===== src/rtl/prio_enc_seg_display_pkg.sv =====
// Seven-segment glyph constants and digit lookup.
// Segments are {g,f,e,d,c,b,a}, active-low.
package seg7_pkg;

    localparam logic [6:0] SEG_DASH  = 7'h3F;
    localparam logic [6:0] SEG_BLANK = 7'h7F;

    localparam logic [6:0] SEG_DIGIT [0:9] = '{
        7'h40, 7'h79, 7'h24, 7'h30, 7'h19,
        7'h12, 7'h02, 7'h78, 7'h00, 7'h10
    };

    function automatic logic [6:0] dig2seg(input logic [3:0] d);
        logic [6:0] r;
        r = SEG_BLANK;
        for (int i = 0; i < 10; i++) begin
            if (d == 4'(i)) r = SEG_DIGIT[i];
        end
        return r;
    endfunction

endpackage


===== src/rtl/prio_enc_seg_display_if.sv =====
// Request/result/display bundle of the priority encoder display.
// slave = the block, master = whoever drives x/sample/mode.
interface prio_enc_seg_display_if #(
    parameter int IN_W = 8
);
    localparam int IDX_W = $clog2(IN_W);

    logic [IN_W-1:0]  x;
    logic             sample;
    logic             mode;
    logic [IDX_W-1:0] idx;
    logic             valid;
    logic             changed;
    logic [3:0]       seg_an;
    logic [6:0]       seg;
    logic [1:0]       ptr;
    logic             slot_wrap;

    modport master (
        output x, sample, mode,
        input  idx, valid, changed, seg_an, seg, ptr, slot_wrap
    );

    modport slave (
        input  x, sample, mode,
        output idx, valid, changed, seg_an, seg, ptr, slot_wrap
    );

endinterface


===== src/rtl/prio_enc_seg_display_scan.sv =====
// Digit scanner: slot divider, 2-bit digit pointer, registered anodes.
// Anodes lag ptr by one clk so they line up with the registered segments.
module seg7_scan #(
    parameter int SCAN_DIV = 50000
) (
    input  logic       clk,
    input  logic       rst_n,
    output logic [1:0] ptr_o,
    output logic [3:0] seg_an_o,
    output logic       wrap_o
);
    localparam int DIV_W = (SCAN_DIV > 1) ? $clog2(SCAN_DIV) : 1;

    logic [DIV_W-1:0] div_q, div_d;
    logic [1:0]       ptr_q, ptr_d;
    logic [3:0]       seg_an_q, seg_an_d;

    always_comb begin
        wrap_o   = (div_q == DIV_W'(SCAN_DIV - 1));
        div_d    = wrap_o ? '0 : div_q + DIV_W'(1);
        ptr_d    = wrap_o ? ptr_q + 2'd1 : ptr_q;
        seg_an_d = ~(4'b0001 << ptr_q);
    end

    always_ff @(posedge clk or negedge rst_n) begin
        if (!rst_n) begin
            div_q    <= '0;
            ptr_q    <= 2'd0;
            seg_an_q <= 4'b1110;
        end else begin
            div_q    <= div_d;
            ptr_q    <= ptr_d;
            seg_an_q <= seg_an_d;
        end
    end

    assign ptr_o    = ptr_q;
    assign seg_an_o = seg_an_q;

endmodule


===== src/rtl/prio_enc_seg_display.sv =====
// Sampled priority encoder feeding a 4-digit multiplexed 7-seg bank.
// Index shown in decimal (mode=0) or as binary bits (mode=1).
module prio_enc_seg_display
    import seg7_pkg::*;
#(
    parameter int IN_W     = 8,
    parameter int SCAN_DIV = 50000
) (
    input  logic                  clk,
    input  logic                  rst_n,
    prio_enc_seg_display_if.slave bus
);
    localparam int IDX_W = $clog2(IN_W);

    logic [IN_W-1:0]  x_q, x_d;
    logic [IDX_W-1:0] idx_q, idx_d;
    logic             valid_q, valid_d;
    logic             changed_q, changed_d;
    logic [6:0]       seg_q, seg_d;

    logic [1:0]       ptr;
    logic [3:0]       seg_an;
    logic             slot_wrap;
    logic [3:0]       idx_ext;

    seg7_scan #(
        .SCAN_DIV (SCAN_DIV)
    ) u_scan (
        .clk      (clk),
        .rst_n    (rst_n),
        .ptr_o    (ptr),
        .seg_an_o (seg_an),
        .wrap_o   (slot_wrap)
    );

    always_comb begin
        x_d = bus.sample ? bus.x : x_q;
    end

    // Low-to-high scan: the last set bit seen is the highest one.
    always_comb begin
        idx_d   = '0;
        valid_d = 1'b0;
        for (int i = 0; i < IN_W; i++) begin
            if (x_q[i]) begin
                idx_d   = IDX_W'(i);
                valid_d = 1'b1;
            end
        end
        changed_d = ({valid_d, idx_d} != {valid_q, idx_q});
    end

    always_comb begin
        idx_ext = 4'(idx_q);
        seg_d   = SEG_BLANK;
        unique case (1'b1)
            !valid_q: begin
                seg_d = SEG_DASH;
            end
            valid_q && !bus.mode: begin
                if (ptr == 2'd0)
                    seg_d = dig2seg(idx_ext % 4'd10);
                else if (ptr == 2'd1 && idx_ext >= 4'd10)
                    seg_d = SEG_DIGIT[1];
            end
            valid_q && bus.mode: begin
                if (int'(ptr) < IDX_W)
                    seg_d = idx_ext[ptr] ? SEG_DIGIT[1] : SEG_DIGIT[0];
            end
            default: begin
                seg_d = SEG_BLANK;
            end
        endcase
    end

    always_ff @(posedge clk or negedge rst_n) begin
        if (!rst_n) begin
            x_q       <= '0;
            idx_q     <= '0;
            valid_q   <= 1'b0;
            changed_q <= 1'b0;
            seg_q     <= SEG_DASH;
        end else begin
            x_q       <= x_d;
            idx_q     <= idx_d;
            valid_q   <= valid_d;
            changed_q <= changed_d;
            seg_q     <= seg_d;
        end
    end

    assign bus.idx       = idx_q;
    assign bus.valid     = valid_q;
    assign bus.changed   = changed_q;
    assign bus.seg_an    = seg_an;
    assign bus.seg       = seg_q;
    assign bus.ptr       = ptr;
    assign bus.slot_wrap = slot_wrap;

endmodule


===== src/flat_wrapper.sv =====
// flat-port wrapper written by rule: the top's interface ports become plain ports
module prio_enc_seg_display_flat import seg7_pkg::*;
#(
    parameter int IN_W     = 8,
    parameter int SCAN_DIV = 50000
)
  (clk, rst_n, bus_x, bus_sample, bus_mode, bus_idx, bus_valid, bus_changed, bus_seg_an, bus_seg, bus_ptr, bus_slot_wrap);
  prio_enc_seg_display_if #(.IN_W(IN_W)) bus_i ();
  input  logic clk;
  input  logic rst_n;
  input wire logic [$bits(bus_i.x)-1:0] bus_x;
  input wire logic [$bits(bus_i.sample)-1:0] bus_sample;
  input wire logic [$bits(bus_i.mode)-1:0] bus_mode;
  output wire logic [$bits(bus_i.idx)-1:0] bus_idx;
  output wire logic [$bits(bus_i.valid)-1:0] bus_valid;
  output wire logic [$bits(bus_i.changed)-1:0] bus_changed;
  output wire logic [$bits(bus_i.seg_an)-1:0] bus_seg_an;
  output wire logic [$bits(bus_i.seg)-1:0] bus_seg;
  output wire logic [$bits(bus_i.ptr)-1:0] bus_ptr;
  output wire logic [$bits(bus_i.slot_wrap)-1:0] bus_slot_wrap;
  assign bus_i.x = bus_x;
  assign bus_i.sample = bus_sample;
  assign bus_i.mode = bus_mode;
  assign bus_idx = bus_i.idx;
  assign bus_valid = bus_i.valid;
  assign bus_changed = bus_i.changed;
  assign bus_seg_an = bus_i.seg_an;
  assign bus_seg = bus_i.seg;
  assign bus_ptr = bus_i.ptr;
  assign bus_slot_wrap = bus_i.slot_wrap;
  prio_enc_seg_display #(.IN_W(IN_W), .SCAN_DIV(SCAN_DIV)) u_core (.clk(clk), .rst_n(rst_n), .bus(bus_i));
endmodule

===== config.mk =====
export PLATFORM = asap7
export DESIGN_NAME = prio_enc_seg_display_flat
export DESIGN_NICKNAME = d
export VERILOG_FILES = /design/src/rtl/prio_enc_seg_display_pkg.sv /design/src/rtl/prio_enc_seg_display_if.sv /design/src/rtl/prio_enc_seg_display_scan.sv /design/src/rtl/prio_enc_seg_display.sv /design/src/flat_wrapper.sv
export SDC_FILE = /design/constraint.sdc
export NUM_CORES = 1
export LEC_CHECK = 0
export BUFFER_PORTS_ARGS = -buffer_cell BUFx4_ASAP7_75t_R
export CAP_MARGIN = 20
export CORE_MARGIN = 1.2
export CORE_UTILIZATION = 35
export CORNER = BC
export DETAILED_ROUTE_END_ITERATION = 12
export SKIP_LAST_GASP = 1
export SYNTH_ARGS = -nofsm -noshare
export SYNTH_HDL_FRONTEND = slang
export SYNTH_SLANG_ARGS = --single-unit

===== constraint.sdc =====
# times in ps, capacitances in fF
create_clock -name clk -period 190 [get_ports clk]
set_input_delay 28.5 -clock clk [delete_from_list [all_inputs] [get_ports clk]]
set_output_delay 28.5 -clock clk [all_outputs]
set_load 10 [all_outputs]

Word-level counts from Yosys, hierarchy flattened
Cells that the tools add are included.
{ "op_classes": {"add_sub_neg": 2, "n_mul": 0, "n_div": 1, "magnitude_cmp": 2, "eq_ne": 11, "shift": 1, "n_mux": 32, "bitwise_logic": 1, "n_reduce_logical": 6} }
{ "op_table": {"columns": ["operator", "n"], "rows": [
  ["2-to-1 mux 7 bit", 10],
  ["one-hot mux 7 bit (3 select lines)", 1],
  ["2-to-1 mux 6 bit", 3],
  ["adder 16 x 1 -> 16 bit, second input constant", 1],
  ["equality test 16 bit, second input constant", 1],
  ["equality test 4 x 3 -> 1 bit, second input constant", 4],
  ["2-to-1 mux 16 bit", 1],
  ["2-to-1 mux 3 bit", 4],
  ["2-to-1 mux 1 bit", 10],
  ["equality test 4 x 2 -> 1 bit, second input constant", 2],
  ["equality test 4 bit, second input constant", 2],
  ["equality test 4 x 1 -> 1 bit, second input constant", 1],
  ["zero test 4 bit", 1],
  ["modulo 3 x 4 -> 4 bit, second input constant", 1],
  ["2-to-1 mux 2 bit", 2],
  ["inequality test 4 bit", 1],
  ["NOT 4 bit", 1],
  ["left shift 1 x 2 -> 4 bit, first input constant", 1],
  ["< comparator 2 x 3 -> 1 bit, second input constant", 1],
  ["adder 2 x 1 -> 2 bit, second input constant", 1],
  ["binary-select mux 1 bit (select 2 bit)", 1],
  ["logical AND 1 bit", 2],
  ["zero test 1 bit", 2],
  ["zero test 2 bit", 1],
  ["< comparator 2 bit, second input constant", 1]
]} }
{ "totals": {"reg_bits": 42, "latchBits": 0, "ramBits": 0, "mem_bits_ro": 0, "output_inout_bits": 19, "wordCells": 64, "memories": 0} }

Logic depth before layout (Yosys ltp)
Gate-level depths: netlist (run 1).
{ "logic_depth": {"word_depth": 14, "mapped_depth": 6} }

Hierarchy
A second synthesis (run 1) with hierarchy kept.
{ "unflattened": {"hier_cells": 201, "area_unflattened_um2": 31.026} }
{ "modules_own_cells": {"columns": ["module", "n_inst", "cells_each", "area_each_um2"], "rows": [
  ["prio_enc_seg_display", 1, 116, 16.475],
  ["seg7_scan", 1, 85, 14.551]
]} }

Worst setup path after synthesis (run 1)
No wires, ideal clock.
{ "synth_path": {"kind": "register to output", "startpoint": "register u_core.u_scan.div_q[0]", "endpoint": "output port bus_slot_wrap", "arrival_time_ps": 168.9, "path_slack_ps": -7.4, "path_stages_with_launch": 6, "n_path_buf": 1, "path_cell_list": "DFFASRHQNx1 > OR4x1 > BUFx2 > NOR2x1 > NAND2x1 > INVx1"} }
{ "synth_via": {"elab_chain_cells": 1} }
{ "synth_rtl": {"columns": ["element", "line_no", "text"], "rows": [
  ["start, declared", "prio_enc_seg_display_scan.sv:14", "logic [DIV_W-1:0] div_q, div_d;"],
  ["start signal, assigned", "prio_enc_seg_display_scan.sv:31", "div_q <= div_d;"],
  ["equality test 16 bit", "prio_enc_seg_display_scan.sv:19", "wrap_o = (div_q == DIV_W'(SCAN_DIV - 1));"],
  ["end, declared", "flat_wrapper.sv:20", "output wire logic [$bits(bus_i.slot_wrap)-1:0] bus_slot_wrap;"]
]} }
Every way passes these cells.

Worst setup path in the final report (run 1)
{ "layout_path": {"startpoint": "register u_core.u_scan.div_q[5]", "endpoint": "output port bus_slot_wrap"} }
The elaborated chain is that of the path after synthesis.

==> results of run 1 <==
[metrics by stage]
step | setup TNS, ps | area, um2
final | -17.74 | 39.69
after global routing | -23.73 | 39.69
after CTS | -18.17 | 39.05
after detailed placement | 0 | 37.91
after global placement | 0 | 37.91
after floorplan | 0 | 32.53
[cell usage after synthesis (all sizes together)]
library cell	instances
AO21	12
OR4	3
AND3	8
BUF	11
OA21	9
NOR2	10
AOI21	1
OR3	14
AND2	9
XOR2	8
OA211	3
TIEHI	1
OR5	1
OA31	2
OAI22	1
AOI221	1
OAI21	9
XNOR2	5
AO221	1
OR2	3
MAJ	1
NAND2	14
INV	27
AND4	5
DFFASRHQN	42
[cell families (layout without fill, tap and decap cells)]
family | count (synthesis) | in the layout | synth area share, %
flops | 42 | 42 | 51.83
xor+xnor | 13 | 13 | 6.787
compound gates | 39 | 39 | 14.38
other cells | 1 | 42 | 0.1424
buf+inv | 38 | 92 | 6.787
fa+ha+maj | 1 | 1 | 0.4271
simple gates | 67 | 67 | 19.65
[layer usage]
metal  global-route usage [%]  up-vias
M7                          0        -
M6                          0        0
M5                      1.593        0
M4                      1.513       11
M3                      9.006       63
M2                      9.933     1070
M1                          -      800
[flip-flops by register name, summed over array words and instances, names as in the netlist]
name	flops
u_core.x_q	8
u_core.bus.seg	7
u_core.bus.changed	1
u_core.u_scan.div_q	16
u_core.u_scan.seg_an_o	4
u_core.bus.valid	1
u_core.u_scan.ptr_o	2
u_core.bus.idx	3
[worst register-to-register path, delay by kind of cell, from the launching register on]
| kind | cells | stage delay (ps) |
|---|---|---|
| flip-flops | 1 | 52 |
| AO/OA/AOI/OAI | 2 | 35 |
| AND/OR/NAND/NOR | 2 | 87 |
[area by class of cell]
cell class / count / area (um2) / share of cell area (%)
Clock buffer: 6 / 0.4374 / 1.102
Tie cell: 42 / 1.837 / 4.629
Multi-Input combinational cell: 120 / 12.74 / 32.11
Timing Repair Buffer: 57 / 5.395 / 13.59
Sequential cell: 42 / 15.92 / 40.12
Inverter: 27 / 1.210 / 3.049
Clock inverter: 2 / 0.1604 / 0.4041
Tap cell: 68 / 1.983 / 4.996
[power groups by stage]
stage	sequential, mW	combinational, mW	clock [mW]
floorplan	0.275	0.127	0
global placement	0.283	0.159	0
detailed placement	0.283	0.159	0
CTS	0.272	0.165	0.165
global route	0.273	0.173	0.175
finish	0.272	0.166	0.161
[timing repair]
item,in CTS,in global routing
pin swaps,1,0
endpoints found under the setup margin,3,3
setup buffers,4,4
hold buffers,1,4
gates resized for setup,4,0
endpoints found under the hold margin,3,4
[worst max path at each step]
stage,slack (ps),startpoint,endpoint
2_1_floorplan,4,u_core.u_scan.div_q[0]$_DFF_PN0_,u_core.u_scan.div_q[14]$_DFF_PN0_
3_3_place_gp,11,u_core.u_scan.div_q[7]$_DFF_PN0_,u_core.u_scan.div_q[14]$_DFF_PN0_
3_5_place_dp,10,u_core.u_scan.div_q[7]$_DFF_PN0_,u_core.u_scan.div_q[15]$_DFF_PN0_
4_1_cts,-18,u_core.u_scan.div_q[5]$_DFF_PN0_,bus_slot_wrap
5_1_grt,-24,u_core.u_scan.div_q[5]$_DFF_PN0_,bus_slot_wrap
6_report,-18,u_core.u_scan.div_q[5]$_DFF_PN0_,bus_slot_wrap
==> impl_metrics.py, run 1 <==
metrics = {
    "status": {
        "outcome": "finished, violations left",
        "violations": "setup timing",
    },
    "floorplanning": {
        "core_um2": 85.26,
        "rows": 34,
        "boundaryPins": 31,
        "die_area_um2": 138.5,
        "die_y_um": 11.77,
        "die_w_um": 11.77,
        "start_util_pct": 36.03,
    },
    "worst_hold_path": {
        "hold_end": "u_core.x_q[0]$_DFFE_PN0P_",
        "whs_path_depth": 2,
        "worstHoldStart": "bus_x[0]",
        "hp-class": "primary input to register",
    },
    "worst_setup_path": {
        "start_kind": "register",
        "critPathArrivalTime_ps": 179,
        "critPathMaxFanout": 4,
        "crit_buf_inv": 2,
        "regToRegEndpoint": "u_core.u_scan.div_q[15]$_DFF_PN0_",
        "cp-end-kind": "output port",
        "critPathRequiredTime_ps": 162,
        "crit_path_top_delay_cell": "DFFASRHQNx1",
        "worstPathCellList": "AND4x1, AND4x2, NAND2x2, INVx2, BUFx6f",
        "crit_cells": 5,
        "max_stage_delay_ps": 54,
        "critPathKind": "register to output port",
        "critPathTopFamily": "simple AND/OR/NAND/NOR gates",
        "r2r_slack_ps": 4,
        "rr_startpoint": "u_core.u_scan.div_q[7]$_DFF_PN0_",
        "reg2reg_depth": 4,
    },
    "detailed_routing": {
        "wl_m2_um": 200,
        "routed.top_layer": "M5",
        "drt_pass1_iterations": 2,
        "ant_nets": 0,
        "wl_per_cell_um": 1.324,
        "first_iter_violations": 36,
        "drc_errors": 0,
        "dr_total_vias": 1944,
        "m4_length_um": 30,
        "wl_um": 482,
        "dr_wl_m3_um": 235,
        "viasPerCell": 5.341,
    },
    "clocking": {
        "htreeDepth": 2,
        "clock_latency_ps": 40,
        "cts.reportedPaths.clkPinSlew_ps": 29,
        "cts_made_buffers": 5,
        "cts_root_buf": "BUFx2",
        "cts_tree": "done",
        "cts_sinks": 42,
        "cts_buffer_depth": 2,
    },
    "place": {
        "io_buffers": 30,
        "hpwlAfterDp_um": 364.8,
        "place_worst_setup_slack_ps": 9.996,
        "gp_congestion": 0.5085,
        "placed_cells": 343,
    },
    "power": {
        "ir_drop_mv": 4.490,
        "comb_power_share_pct": 27.6,
        "seqPwrFrac_pct": 45.4,
        "p_leak_nw": 22.15,
        "sw_frac_of_total_pct": 36.39,
        "p_sw_mw": 0.2179,
        "intPower_mw": 0.3809,
        "clockPowerShare_pct": 27.0,
        "fin_total_pwr_mw": 0.5989,
        "power_density_nw_per_um2": 15090,
    },
    "grt": {
        "grt_overflow_total": 0,
        "grt_max_degree": 43,
        "grt_pass1_vias": 1835,
        "grt_pass1_wl_um": 820,
        "grt_usage_pct": 4.509,
    },
    "timing": {
        "fin_crit_ps": 207.7,
        "relSlewSlack_pct": 74.10,
        "fmaxAchievable_mhz": 4814,
        "slew_violations": 0,
        "rsz0062_at_grt": "true",
        "setup_viol": 1,
        "fin_crit_sh_pct": 109.3,
        "setup_ws_ps": -17.74,
        "hold_slack_ps": 4.762,
        "hold_viol_final": 0,
        "finalClockSkew_ps": 3.793,
        "tightest_slew_ps": 82.89,
    },
    "final_layout": {
        "layout.cells.most_common_list": "42 x DFFASRHQNx1, 42 x TIEHIx1, 29 x BUFx4",
        "finalNonFillerCells": 364,
        "final_util_pct": 46.55,
        "drive_gt1_share_pct": 37.50,
        "nets": 307,
        "area_growth_pct": 29.19,
        "diodes": 0,
        "fillers": 469,
    },
    "yosys": {
        "yosysSeqAreaShare_pct": 51.83,
        "yosysTopAreaCellShare_pct": 51.83,
        "syn_inst": 201,
        "ys_top_cells_by_area": "DFFASRHQNx1 52%, XOR2x2 4.2%, NAND2x1 4.0%",
        "yosysWarnings": 1,
        "avgSynthCellArea_um2": 0.1528,
        "ys_seq_elements": 42,
        "ys_types": 30,
        "yosysTopAreaCell": "DFFASRHQNx1",
        "netlist_area_um2": 30.72,
    },
    "flow_run": {
        "drv_cap": 0,
    },
}
Power figures use the tool's default switching activity.
==> run 2: changes to the inputs <==
--- a/config.mk
+++ b/config.mk
@@ -8,9 +8,10 @@
 export BUFFER_PORTS_ARGS = -buffer_cell BUFx4_ASAP7_75t_R
 export CAP_MARGIN = 20
 export CORE_MARGIN = 1.2
-export CORE_UTILIZATION = 35
+export CORE_UTILIZATION = 52
 export CORNER = BC
 export DETAILED_ROUTE_END_ITERATION = 12
+export PLACE_DENSITY = 0.77
 export SKIP_LAST_GASP = 1
 export SYNTH_ARGS = -nofsm -noshare
 export SYNTH_HDL_FRONTEND = slang
==> impl_metrics.py, run 2 (synthesized netlist as in run 1, its figures left out) <==
metrics = {
    "clocking": {
        "clock_latency_ps": 40,
        "htreeDepth": 2,
        "cts_tree": "done",
        "cts_made_buffers": 5,
        "cts_buffer_depth": 2,
        "cts.reportedPaths.clkPinSlew_ps": 29,
        "cts_sinks": 42,
        "cts_root_buf": "BUFx2",
    },
    "floorplanning": {
        "die_y_um": 10.09,
        "die_w_um": 10.09,
        "core_um2": 55.51,
        "die_area_um2": 101.7,
        "boundaryPins": 31,
        "start_util_pct": 55.35,
        "rows": 27,
    },
    "timing": {
        "rsz0062_at_grt": "true",
        "finalClockSkew_ps": 4.261,
        "relSlewSlack_pct": 74.71,
        "fmaxAchievable_mhz": 5034,
        "slew_violations": 0,
        "fin_crit_sh_pct": 104.6,
        "tightest_slew_ps": 80.91,
        "hold_viol_final": 0,
        "fin_crit_ps": 198.7,
        "setup_ws_ps": -8.655,
        "setup_viol": 2,
    },
    "worst_setup_path": {
        "cp-end-kind": "output port",
        "critPathRequiredTime_ps": 162,
        "rr_startpoint": "u_core.u_scan.div_q[0]$_DFF_PN0_",
        "cpMostUsedCell": "AND4x1",
        "critPathTopFamily": "simple AND/OR/NAND/NOR gates",
        "crit_buf_inv": 2,
        "reg2reg_depth": 5,
        "r2r_slack_ps": -0.4,
        "critPathKind": "register to output port",
        "regToRegEndpoint": "u_core.u_scan.div_q[14]$_DFF_PN0_",
        "critPathMaxFanout": 2,
        "start_kind": "register",
        "critPathArrivalTime_ps": 170,
        "max_stage_delay_ps": 47,
        "worstPathCellList": "AND4x1, AND4x1, NAND2x1, INVx2, BUFx6f",
        "crit_path_top_delay_cell": "DFFASRHQNx1",
    },
    "worst_hold_path": {
        "worstHoldStart": "bus_x[3]",
        "hp-class": "primary input to register",
        "hold_end": "u_core.x_q[3]$_DFFE_PN0P_",
        "whs_path_depth": 2,
    },
    "power": {
        "p_sw_mw": 0.2089,
        "intPower_mw": 0.4380,
        "ir_drop_mv": 3.944,
        "seqPwrFrac_pct": 42.0,
        "fin_total_pwr_mw": 0.6469,
        "comb_power_share_pct": 25.4,
        "p_leak_nw": 23.10,
        "power_density_nw_per_um2": 16260,
        "sw_frac_of_total_pct": 32.29,
        "clockPowerShare_pct": 32.5,
    },
    "detailed_routing": {
        "drc_errors": 0,
        "wl_um": 468,
        "ant_nets": 0,
        "drt_pass1_iterations": 4,
        "viasPerCell": 5.739,
        "dr_total_vias": 2020,
        "first_iter_violations": 52,
        "wl_per_cell_um": 1.330,
    },
    "grt": {
        "grt_max_degree": 43,
        "grt_overflow_total": 0,
        "grt_pass1_vias": 1824,
        "grt_usage_pct": 5.933,
        "grt_pass1_wl_um": 786,
    },
    "final_layout": {
        "fin_area_um2": 39.77,
        "largest_reg_flops": 16,
        "nets": 310,
        "final_util_pct": 71.66,
        "regMostFlops": "u_core.u_scan.div_q",
        "layout.cells.most_common_list": "42 x DFFASRHQNx1, 42 x TIEHIx1, 29 x BUFx4, 29 x BUFx3, 25 x INVx1",
        "area_growth_pct": 29.47,
        "diodes": 0,
        "drive_gt1_share_pct": 37.58,
    },
    "status": {
        "violations": "setup timing",
        "outcome": "finished, violations left",
    },
    "place": {
        "io_buffers": 30,
        "gp_congestion": 0.5631,
        "hpwlAfterDp_um": 357.3,
        "place_worst_setup_slack_ps": 7.914,
        "placed_cell_area_um2": 37.59,
    },
    "flow_run": {
        "drv_cap": 0,
    },
}
==> run 2: layout make-up <==
class                           instances  area (um2)
Clock buffer                            7      0.8311
Tie cell                               42       1.837
Timing Repair Buffer                   60       5.715
Tap cell                               54       1.575
Multi-Input combinational cell        120       12.68
Fill cell                             317       15.73
Inverter                               27       1.210
Sequential cell                        42       15.92
==> run 2: per-layer routing <==
metal  routed length, um  GRT usage [%]  up-vias
M1                     -              -      805
M2                   183          12.76     1106
M3                   227          12.17       98
M4                    47          2.339       11
M5                    10          1.716        0
M6                     0              0        0
M7                     0              0        -
==> run 2: repair_timing <==
| item | 4_1_cts | 5_1_grt |
|---|---|---|
| pin swaps | 1 | 5 |
| hold buffers | 1 | 0 |
| setup endpoints to repair | 3 | 6 |
| hold endpoints to repair | 3 | 0 |
| gates cloned | 0 | 0 |
| resized for setup | 1 | 2 |
| setup buffers | 11 | 3 |
==> run 2: worst max-delay path by stage <==
stage	startpoint	to	slack, ps	cells after the start
3_5_place_dp	u_core.u_scan.div_q[4]$_DFF_PN0_	u_core.u_scan.div_q[15]$_DFF_PN0_	8	4
3_3_place_gp	u_core.u_scan.div_q[4]$_DFF_PN0_	u_core.u_scan.div_q[14]$_DFF_PN0_	11	4
4_1_cts	u_core.u_scan.div_q[5]$_DFF_PN0_	bus_slot_wrap	-12	5
2_1_floorplan	u_core.u_scan.div_q[0]$_DFF_PN0_	u_core.u_scan.div_q[14]$_DFF_PN0_	4	5
6_report	u_core.u_scan.div_q[7]$_DFF_PN0_	bus_slot_wrap	-9	5
5_1_grt	u_core.u_scan.div_q[7]$_DFF_PN0_	bus_slot_wrap	-17	5
==> run 2: power by group through the flow <==
| stage | logic [mW] | registers [mW] | clock network (mW) |
|---|---|---|---|
| floorplan | 0.127 | 0.275 | 0 |
| global placement | 0.158 | 0.283 | 0 |
| detailed placement | 0.160 | 0.283 | 0 |
| CTS | 0.165 | 0.272 | 0.213 |
| global route | 0.171 | 0.273 | 0.222 |
| finish | 0.164 | 0.272 | 0.211 |
==> run 2: worst reg2reg max path: cells and delay by family (launching register included) <==
kind	cells	stage delay, ps
AND/OR/NAND/NOR	3	102
flip-flops	1	47
buffers and inverters	1	17
AO/OA/AOI/OAI	1	13
==> run 2: per-stage QoR <==
| step | hold WS, ps | instances | setup TNS, ps |
|---|---|---|---|
| 6_report | 2.522 | 352 | -9.073 |
| 4_1_cts | 2.093 | 349 | -17.27 |
| 3_3_place_gp | 43.68 | 330 | 0 |
| 5_1_grt | 0.8494 | 352 | -26.29 |
| 2_1_floorplan | 2.708 | 242 | 0 |
| 3_5_place_dp | 43.27 | 330 | 0 |
==> run 3: changes to the inputs <==
--- a/config.mk
+++ b/config.mk
@@ -5,13 +5,15 @@
 export SDC_FILE = /design/constraint.sdc
 export NUM_CORES = 1
 export LEC_CHECK = 0
+export ABC_AREA = 1
 export BUFFER_PORTS_ARGS = -buffer_cell BUFx4_ASAP7_75t_R
 export CAP_MARGIN = 20
 export CORE_MARGIN = 1.2
-export CORE_UTILIZATION = 52
+export CORE_UTILIZATION = 53
 export CORNER = BC
+export CTS_BUF_LIST = BUFx4_ASAP7_75t_R BUFx8_ASAP7_75t_R
 export DETAILED_ROUTE_END_ITERATION = 12
-export PLACE_DENSITY = 0.77
+export PLACE_DENSITY = 0.75
 export SKIP_LAST_GASP = 1
 export SYNTH_ARGS = -nofsm -noshare
 export SYNTH_HDL_FRONTEND = slang
==> constraint.sdc (replaced) <==
# times in ps, capacitances in fF
create_clock -name clk -period 240 [get_ports clk]
set_input_delay 36 -clock clk [delete_from_list [all_inputs] [get_ports clk]]
set_output_delay 36 -clock clk [all_outputs]
set_load 10 [all_outputs]
==> impl_metrics.py, run 3 <==
metrics = {
    "place": {
        "io_buffers": 30,
        "place_worst_setup_slack_ps": 40.84,
        "placed_cell_area_um2": 39.96,
        "hpwlAfterDp_um": 363.3,
        "placed_cells": 357,
        "gp_congestion": 0.5714,
    },
    "yosys": {
        "avgSynthCellArea_um2": 0.1444,
        "yosysSeqAreaShare_pct": 46.91,
        "netlist_area_um2": 33.94,
        "synth_flop_cell": "DFFASRHQNx1",
        "synthTopCellsByCount": "42 x DFFASRHQNx1, 40 x INVx1, 26 x NOR2x1",
        "ys_async_sr_fraction_pct": 100.0,
        "ys_seq_elements": 42,
        "yosysTopAreaCellShare_pct": 46.91,
        "yosysWarnings": 1,
        "ys_types": 29,
        "synth_most_common_cell": "DFFASRHQNx1",
        "syn_inst": 235,
        "ys_top_cells_by_area": "DFFASRHQNx1 47%, NOR2x1 6.7%, NAND2x1 6.2%",
        "yosysTopAreaCell": "DFFASRHQNx1",
    },
    "status": {
        "outcome": "finished, final reports clean",
    },
    "final_layout": {
        "fillers": 337,
        "multi_input_area_um2": 15.50,
        "regMostFlops": "u_core.u_scan.div_q",
        "regArea_um2": 15.92,
        "final_util_pct": 66.41,
        "layout.cells.most_common_list": "42 x DFFASRHQNx1, 42 x TIEHIx1, 40 x INVx1",
        "fin_area_um2": 41.28,
        "diodes": 0,
        "largest_reg_flops": 16,
        "finalNonFillerCells": 371,
        "area_growth_pct": 21.61,
        "drive_gt1_share_pct": 29.71,
        "nets": 324,
    },
    "worst_setup_path": {
        "critPathTopFamily": "simple AND/OR/NAND/NOR gates",
        "rr_startpoint": "u_core.u_scan.div_q[4]$_DFF_PN0_",
        "critPathArrivalTime_ps": 195,
        "start_kind": "register",
        "cp-startpoint": "u_core.u_scan.div_q[14]$_DFF_PN0_",
        "critPathMaxFanout": 4,
        "crit_buf_inv": 2,
        "cp-end-kind": "output port",
        "max_stage_delay_ps": 47,
        "critPathKind": "register to output port",
        "crit_path_top_delay_cell": "DFFASRHQNx1",
        "worstPathCellList": "INVx1, AND3x1, AND2x2, NAND2x1, NOR2x2, BUFx4",
        "critPathRequiredTime_ps": 204,
    },
    "timing": {
        "slew_violations": 0,
        "fin_crit_sh_pct": 96.35,
        "tightest_slew_ps": 78.50,
        "hold_slack_ps": 5.683,
        "hold_viol_final": 0,
        "fmaxAchievable_mhz": 4325,
        "setup_viol": 0,
        "relSlewSlack_pct": 75.47,
        "fin_setup_tns_ps": 0,
        "fin_crit_ps": 231.2,
        "finalClockSkew_ps": 2.560,
        "setup_ws_ps": 8.771,
        "rsz0062_at_grt": "false",
    },
    "clocking": {
        "htreeDepth": 2,
        "cts.reportedPaths.clkPinSlew_ps": 17,
        "clock_latency_ps": 42,
        "ctsHoldBuffers": 0,
        "cts_sinks": 42,
        "cts_root_buf": "BUFx4",
        "cts_made_buffers": 5,
        "cts_tree": "done",
        "cts_buffer_depth": 2,
    },
    "floorplanning": {
        "start_util_pct": 54.61,
        "core_um2": 62.15,
        "die_y_um": 10.40,
        "die_area_um2": 108.2,
        "die_w_um": 10.40,
        "rows": 29,
        "boundaryPins": 31,
    },
    "detailed_routing": {
        "viasPerCell": 5.469,
        "dr_total_vias": 2029,
        "drc_errors": 0,
        "first_iter_violations": 19,
        "wl_um": 468,
        "wl_per_cell_um": 1.261,
        "ant_nets": 0,
        "drt_pass1_iterations": 2,
    },
    "grt": {
        "grt_max_degree": 43,
        "grt_pass1_vias": 1899,
        "grt_pass1_wl_um": 833,
        "grt_usage_pct": 5.723,
        "grt_overflow_total": 0,
    },
    "power": {
        "ir_drop_mv": 3.158,
        "power_density_nw_per_um2": 12320,
        "p_leak_nw": 21.56,
        "fin_total_pwr_mw": 0.5084,
    },
    "flow_run": {
        "drv_cap": 0,
    },
    "worst_hold_path": {
        "hp-class": "primary input to async pin",
    },
}
-- run 3: changes by cell type after synthesis, moves of 7 or more --
cell     before  now
NOR2x2        0    7
INVx1        26   40
NOR2x1       10   26
NAND2x1      14   24
OR3x1        13    1
NAND2x2       0    8
AOI21x1       1   10
-- run 3: final timing paths --
| kind | to | cells past startpoint | slack, ps |
|---|---|---|---|
| setup / recovery | bus_slot_wrap | 6 | 9 |
| hold / removal | u_core.u_scan.div_q[9]$_DFF_PN0_ | 1 | 6 |
| setup reg to reg | u_core.u_scan.div_q[13]$_DFF_PN0_ | 6 | 57 |
| hold reg to reg | u_core.bus.seg[6]$_DFF_PN0_ | 1 | 40 |
| max in group asynchronous | u_core.bus.seg[4]$_DFF_PN1_ | 1 | 196 |
| min in group clk | u_core.bus.seg[4]$_DFF_PN1_ | 2 | 6 |
-- run 3: report_power, final --
part / internal (mW) / total [mW] / switching [mW]
clock: 0.0718 / 0.154 / 0.0821
combinational: 0.0495 / 0.132 / 0.0825
sequential: 0.208 / 0.223 / 0.0147
total: 0.329 / 0.508 / 0.179
-- run 3: cell families after synthesis --
kind of cell	after synthesis	synth area share, %
AND/OR/NAND/NOR	91	27.53
buffers and inverters	50	7.302
flip-flops	42	46.91
AO/OA/AOI/OAI	38	11.94
XOR/XNOR	13	6.186
other	1	0.1289
-- run 3: area by class of cell --
type / count / share of cell area, %
clock buffer: 7 / 1.731
clock inverter: 1 / 0.1766
multi-input combinational: 142 / 37.55
inverter: 43 / 4.733
tap: 58 / 4.097
tie: 42 / 4.451
timing repair buffer: 36 / 8.690
sequential: 42 / 38.57
-- run 3: repair_timing --
item / CTS / global route
gates resized for setup: 0 / 0
setup endpoints to repair: 1 / 1
setup buffers: 3 / 3
-- run 3: routing by layer --
| layer | track usage (%) | part of all wire, % | routed length, um | vias up |
|---|---|---|---|---|
| M1 | - | - | - | 828 |
| M5 | 2.059 | 3.2 | 15 | 0 |
| M2 | 13.98 | 43 | 200 | 1098 |
| M4 | 1.765 | 7.3 | 34 | 15 |
| M3 | 10.40 | 46 | 217 | 88 |
| M7 | 0 | 0 | 0 | - |
| M6 | 0 | 0 | 0 | 0 |
